<file path="src/rtl/led_sequence_ctrl_if.sv">
`default_nettype none
// ============================================================================
// Module      : led_sequence_ctrl_if
// Description : Command channel for the LED sequencer. One-word commands
//               move from the host to the sequencer over a valid/ready
//               handshake.
// Revision    : 1.0 - initial release
// ============================================================================
interface led_sequence_ctrl_if;
    logic       cmd_valid;
    logic       cmd_ready;
    logic [1:0] cmd_op;
    logic [1:0] cmd_mode;
    logic [1:0] cmd_speed;

    modport master (
        output cmd_valid,
        output cmd_op,
        output cmd_mode,
        output cmd_speed,
        input  cmd_ready
    );

    modport slave (
        input  cmd_valid,
        input  cmd_op,
        input  cmd_mode,
        input  cmd_speed,
        output cmd_ready
    );
endinterface
`default_nettype wire

</file>
<file path="src/rtl/led_sequence_ctrl.sv">
`default_nettype none
// ============================================================================
// Module      : led_sequence_ctrl
// Description : Command-driven 8-bit LED chaser. Holds the step prescaler,
//               the pattern register and an IDLE/LOAD/RUN/PAUSE controller.
// Revision    : 1.0 - initial release
// ============================================================================
module led_sequence_ctrl #(
    parameter logic [23:0] TICK_COUNT = 24'd10_000_000
) (
    input  wire logic           clk,
    input  wire logic           reset,
    led_sequence_ctrl_if.slave  cmd,
    output logic [7:0]          led_out,
    output logic                step,
    output logic [7:0]          step_count,
    output logic                running
);

    localparam logic [1:0] c_ST_IDLE  = 2'd0;
    localparam logic [1:0] c_ST_LOAD  = 2'd1;
    localparam logic [1:0] c_ST_RUN   = 2'd2;
    localparam logic [1:0] c_ST_PAUSE = 2'd3;

    localparam logic [1:0] c_OP_START  = 2'd0;
    localparam logic [1:0] c_OP_PAUSE  = 2'd1;
    localparam logic [1:0] c_OP_RESUME = 2'd2;
    localparam logic [1:0] c_OP_STOP   = 2'd3;

    localparam logic [1:0] c_MODE_BLINK = 2'd3;

    logic [1:0]  r_state;
    logic [1:0]  w_next_state;
    logic [1:0]  r_mode;
    logic [1:0]  r_speed;
    logic        r_dir;
    logic [23:0] r_presc;
    logic [7:0]  r_led;
    logic        r_step;
    logic [7:0]  r_step_count;

    logic        w_accept;
    logic        w_start;
    logic        w_stop;
    logic        w_pause;
    logic        w_resume;
    logic        w_advance;
    logic        w_step_due;
    logic [23:0] w_shifted;
    logic [23:0] w_limit;
    logic [7:0]  w_seed;
    logic [7:0]  w_next_led;
    logic        w_next_dir;

    // Handshake decode; cmd_ready itself comes only from the state register.
    assign w_accept = cmd.cmd_valid && cmd.cmd_ready;
    assign w_start  = w_accept && (cmd.cmd_op == c_OP_START);
    assign w_stop   = w_accept && (cmd.cmd_op == c_OP_STOP);
    assign w_pause  = w_accept && (cmd.cmd_op == c_OP_PAUSE)  && (r_state == c_ST_RUN);
    assign w_resume = w_accept && (cmd.cmd_op == c_OP_RESUME) && (r_state == c_ST_PAUSE);

    // Step period; speeds that shift the count to zero are clamped to one cycle.
    assign w_shifted  = TICK_COUNT >> r_speed;
    assign w_limit    = (w_shifted == 24'd0) ? 24'd1 : w_shifted;
    assign w_step_due = (r_presc == (w_limit - 24'd1));

    // A RUN cycle advances the pattern timer unless a command takes over the edge.
    assign w_advance = (r_state == c_ST_RUN) && !w_start && !w_stop && !w_pause;

    assign w_seed = (r_mode == c_MODE_BLINK) ? 8'h00 : 8'hFE;

    // State register.
    always_ff @(posedge clk) begin
        if (reset) begin
            r_state <= c_ST_IDLE;
        end else begin
            r_state <= w_next_state;
        end
    end

    // Next-state logic: an accepted command beats the LOAD->RUN hand-off.
    always_comb begin
        w_next_state = r_state;
        if (w_start) begin
            w_next_state = c_ST_LOAD;
        end else if (w_stop) begin
            w_next_state = c_ST_IDLE;
        end else if (w_pause) begin
            w_next_state = c_ST_PAUSE;
        end else if (w_resume) begin
            w_next_state = c_ST_RUN;
        end else if (r_state == c_ST_LOAD) begin
            w_next_state = c_ST_RUN;
        end
    end

    // State-decoded outputs.
    always_comb begin
        cmd.cmd_ready = (r_state != c_ST_LOAD);
        running       = (r_state == c_ST_RUN);
    end

    // Next pattern and bounce direction for the currently latched mode.
    always_comb begin
        w_next_led = r_led;
        w_next_dir = r_dir;
        case (r_mode)
            2'd0: w_next_led = {r_led[6:0], r_led[7]};
            2'd1: w_next_led = {r_led[0], r_led[7:1]};
            2'd2: begin
                if (!r_dir && !r_led[7]) begin
                    w_next_dir = 1'b1;
                    w_next_led = {r_led[0], r_led[7:1]};
                end else if (r_dir && !r_led[0]) begin
                    w_next_dir = 1'b0;
                    w_next_led = {r_led[6:0], r_led[7]};
                end else if (r_dir) begin
                    w_next_led = {r_led[0], r_led[7:1]};
                end else begin
                    w_next_led = {r_led[6:0], r_led[7]};
                end
            end
            default: w_next_led = ~r_led;
        endcase
    end

    // Datapath: command side effects, seeding, prescaler and pattern stepping.
    always_ff @(posedge clk) begin
        if (reset) begin
            r_mode       <= 2'd0;
            r_speed      <= 2'd0;
            r_dir        <= 1'b0;
            r_presc      <= 24'd0;
            r_led        <= 8'h00;
            r_step       <= 1'b0;
            r_step_count <= 8'd0;
        end else begin
            r_step <= 1'b0;
            if (w_start) begin
                r_mode       <= cmd.cmd_mode;
                r_speed      <= cmd.cmd_speed;
                r_presc      <= 24'd0;
                r_step_count <= 8'd0;
            end else if (w_stop) begin
                r_led   <= 8'h00;
                r_presc <= 24'd0;
            end else if (r_state == c_ST_LOAD) begin
                r_led <= w_seed;
                r_dir <= 1'b0;
            end else if (w_advance) begin
                if (w_step_due) begin
                    r_presc      <= 24'd0;
                    r_led        <= w_next_led;
                    r_dir        <= w_next_dir;
                    r_step       <= 1'b1;
                    r_step_count <= r_step_count + 8'd1;
                end else begin
                    r_presc <= r_presc + 24'd1;
                end
            end
        end
    end

    assign led_out    = r_led;
    assign step       = r_step;
    assign step_count = r_step_count;

endmodule
`default_nettype wire
</file>
<file path="src/flat_wrapper.sv">
// flat-port wrapper written by rule: the top's interface ports become plain ports
module led_sequence_ctrl_flat 
#(
    parameter logic [23:0] TICK_COUNT = 24'd10_000_000
)
  (clk, reset, led_out, step, step_count, running, cmd_cmd_valid, cmd_cmd_op, cmd_cmd_mode, cmd_cmd_speed, cmd_cmd_ready);
  led_sequence_ctrl_if cmd_i ();
  input  wire logic clk;
  input  wire logic reset;
  output logic [7:0] led_out;
  output logic step;
  output logic [7:0] step_count;
  output logic running;
  input wire logic [$bits(cmd_i.cmd_valid)-1:0] cmd_cmd_valid;
  input wire logic [$bits(cmd_i.cmd_op)-1:0] cmd_cmd_op;
  input wire logic [$bits(cmd_i.cmd_mode)-1:0] cmd_cmd_mode;
  input wire logic [$bits(cmd_i.cmd_speed)-1:0] cmd_cmd_speed;
  output wire logic [$bits(cmd_i.cmd_ready)-1:0] cmd_cmd_ready;
  assign cmd_i.cmd_valid = cmd_cmd_valid;
  assign cmd_i.cmd_op = cmd_cmd_op;
  assign cmd_i.cmd_mode = cmd_cmd_mode;
  assign cmd_i.cmd_speed = cmd_cmd_speed;
  assign cmd_cmd_ready = cmd_i.cmd_ready;
  led_sequence_ctrl #(.TICK_COUNT(TICK_COUNT)) u_core (.clk(clk), .reset(reset), .cmd(cmd_i), .led_out(led_out), .step(step), .step_count(step_count), .running(running));
endmodule
</file>
<file path="config.mk">
export PLATFORM = ihp-sg13g2
export DESIGN_NAME = led_sequence_ctrl_flat
export DESIGN_NICKNAME = d
export VERILOG_FILES = /design/src/rtl/led_sequence_ctrl_if.sv /design/src/rtl/led_sequence_ctrl.sv /design/src/flat_wrapper.sv
export SDC_FILE = /design/constraint.sdc
export NUM_CORES = 1
export LEC_CHECK = 0
export BUFFER_PORTS_ARGS = -buffer_cell sg13g2_buf_2
export CORE_ASPECT_RATIO = 1.5
export CORE_UTILIZATION = 40
export CTS_CLUSTER_DIAMETER = 80
export DETAILED_ROUTE_END_ITERATION = 7
export MAX_ROUTING_LAYER = Metal4
export PLACE_DENSITY_LB_ADDON = 0.1
export SYNTH_ARGS = -nofsm -noshare
export SYNTH_HDL_FRONTEND = slang
export SYNTH_SLANG_ARGS = --single-unit
</file>
<file path="constraint.sdc">
create_clock -name clk -period 1.8 [get_ports clk]
set_input_delay 0.54 -clock clk [delete_from_list [all_inputs] [get_ports clk]]
set_output_delay 0.54 -clock clk [all_outputs]
set_load 0.01 [all_outputs]
</file>
==> flow_summary.ini <==
[finish]
fin_cells = 478
fillerInstances = 904
mostFrequentLayoutCells = nor2_1, dfrbpq_1, tiehi
num_antenna_cells = 0
register_area_sq_um = 2350
layout.nets = 489
finish.utilization = 0.469
areaGrowthSynthToFinish_pct = 14.4
layout_commonest_cell = nor2_1
multi_input_area_sq_um = 2990
drive_above_1_share = 0.107

[synth]
yosys-top-cells-area = dfrbpq_1, nor2_1, mux2_1
synth-main-ff-cell = dfrbpq_1
synth_top_area_frac = 0.409
synth_compound_area_frac = 0.0954
synth_warnings = 1
synth_xor_area_frac = 0.0606
synth_comb_area_leader = simple AND/OR/NAND/NOR gates
netlist_instances = 376
yosys.area_share.simple = 0.310
ys_types = 36
netlist_area_sq_um = 5740
synth_seq_cells = 48
yosysTopAreaCell = dfrbpq_1
ys_seq_area_frac = 0.409
synthMuxAreaShare = 0.0543
synth_area_per_cell_sq_um = 15.3

[critical_path]
critical_path_arrival_ns = 1.65
path_class = reg2reg
critical-path-top-delay-family = buffers and inverters
path_buf_inv = 4
path_cells = buf_1 > inv_1 > o21ai_1 > a221oi_1 > nand4_1 > buf_2 > buf_1 > nor4_1 > nor3_1
cpMostUsedCell = buf_1
cp-start-kind = flip-flop
critPathRequiredTime_ns = 1.84
path_max_fanout = 7
cpPeakStageDelay_ns = 0.26
slowest_stage = nand4_1
endpoint_kind = flip-flop

[global_route]
grt_pass1_wl_mm = 18.0
grtUsageTotal = 0.0918
grt_max_degree = 9
overflow = 0
first_global_vias = 2772
antenna_found_initial = 0

[route]
wl_per_cell_um = 23.3
totalWireLength_mm = 11.1
drcViolationCount = 0
num_vias = 2828
drt-pass1-iter-count = 4
drtAntennaViolNets = 0
drt-initial-drc-count = 166
vias_per_cell = 5.92

[placed_design]
io_buffers = 27
hpwlAfterDp_mm = 8.87
routabilityCongestion = 0.545
dp_cells = 467

[clocking]
clock_sinks = 48
tritoncts = built
numCtsBuffers = 9
ctsHoldBuffers = 0
worstSkewPairLatency_ns = 0.17
h-tree-depth = 3
cts.reportedPaths.clkPinSlew_ns = 0.03
cts_root_buffer = buf_8
clock_path_buffers = 2

[die]
fp.dieW_um = 133
ioPinCount = 28
fp.coreArea_sq_um = 14000
die_area_sq_um = 24100
die_h_um = 182
num_rows = 38
initial_utilization = 0.410
tap_cells = 0

[sta]
final_hold_viol_count = 0
max_freq_mhz = 621
layout_min_cycle_time_ns = 1.61
tns_ns = 0
slew_violations = 0
finalHoldWorstSlack_ns = 0.326
skew_ns = 0.00262
fin_crit_sh = 0.895
setup_viol = 0
slew_headroom = 0.869
drv_fanout = 0
rsz0062_at_grt = false
tightest_slew_ns = 0.327

[pwr]
power.leakage_nw = 473
ir_worst_vdd_v = 0.00390
power.density_nw_per_um2 = 339

[outcome]
status = finished clean

[hold_path]
holdCritPathClass = reg2reg

[job]
cap_violations = 0
## state kept, by name, indices dropped and copies added (netlist names)
register,count
u_core.led_out,8
u_core.r_dir,1
u_core.r_mode,2
u_core.r_presc,24
u_core.r_speed,2
u_core.r_state,2
u_core.step,1
u_core.step_count,8
## per-stage QoR
step	instance area, sq um	setup slack [ns]	total power, W
3_5_place_dp	6340	0.00458	0.00161
2_1_floorplan	6090	0.165	0.00157
3_3_place_gp	6340	0.0415	0.00161
5_1_grt	6570	0.0199	0.00232
6_report	6570	0.189	0.00223
4_1_cts	6550	0.129	0.00225
## metal layers
layer   track usage  routed length, um  vias up
Metal5            -                  0        -
Metal4      0.00229                497        0
Metal3       0.0829               3850       77
Metal2        0.193               6770     1237
Metal1            -                  -     1514
## worst register-to-register path: cells and delay by family, from the launching register on
family | cells | stage delay [ns]
AO/OA/AOI/OAI | 2 | 0.28
flip-flops | 1 | 0.23
AND/OR/NAND/NOR | 3 | 0.48
buffers and inverters | 4 | 0.50
## cell families after synthesis
group                     count (synthesis)
and+or+nand+nor                         193
AOI/OAI and AO/OA                        52
DFF                                      48
buffers and inverters                    42
xor gates and xnor gates                 24
muxes                                    16
other                                     1
## cells in the mapped netlist (6+ instances only)
cell type,number
nand2_1,21
xor2_1,11
mux2_1,14
xnor2_1,13
nor4_1,21
a22oi_1,6
nand2b_1,6
nor2b_1,17
o21ai_1,20
nor3_1,14
and2_1,13
nand3_1,14
a221oi_1,10
nor2_1,53
dfrbpq_1,48
nand4_1,11
a21oi_1,13
inv_1,20
buf_1,9
and4_1,6
## report_power, final
group | internal [W] | switching (W)
registers | 0.00146 | 0.00000851
logic | 0.0000508 | 0.0000802
clock network | 0.000368 | 0.000264
total | 0.00188 | 0.000353
## final timing paths
| kind | slack, ns | depth (start not counted) | from | end |
|---|---|---|---|---|
| worst max-delay path | 0.19 | 9 | u_core.r_speed[0] | u_core.led_out[7] |
| worst min-delay path | 0.33 | 2 | u_core.r_presc[1] | u_core.r_presc[1] |
| worst max register to register | 0.19 | 9 | u_core.r_speed[0] | u_core.led_out[7] |
| worst min register to register | 0.33 | 2 | u_core.r_presc[1] | u_core.r_presc[1] |
## repair_timing
item / in CTS / in global routing
gates resized for setup: 0 / 1
endpoints found under the setup margin: 0 / 2
setup buffers: 0 / 2
## layout make-up
type | instances | share of cell area
multi-input combinational | 285 | 0.455
sequential | 48 | 0.358
timing repair buffer | 68 | 0.0853
inverter | 20 | 0.0166
tie | 48 | 0.0530
clock buffer | 9 | 0.0323
Note: power is estimated with default switching activity, not from simulation.
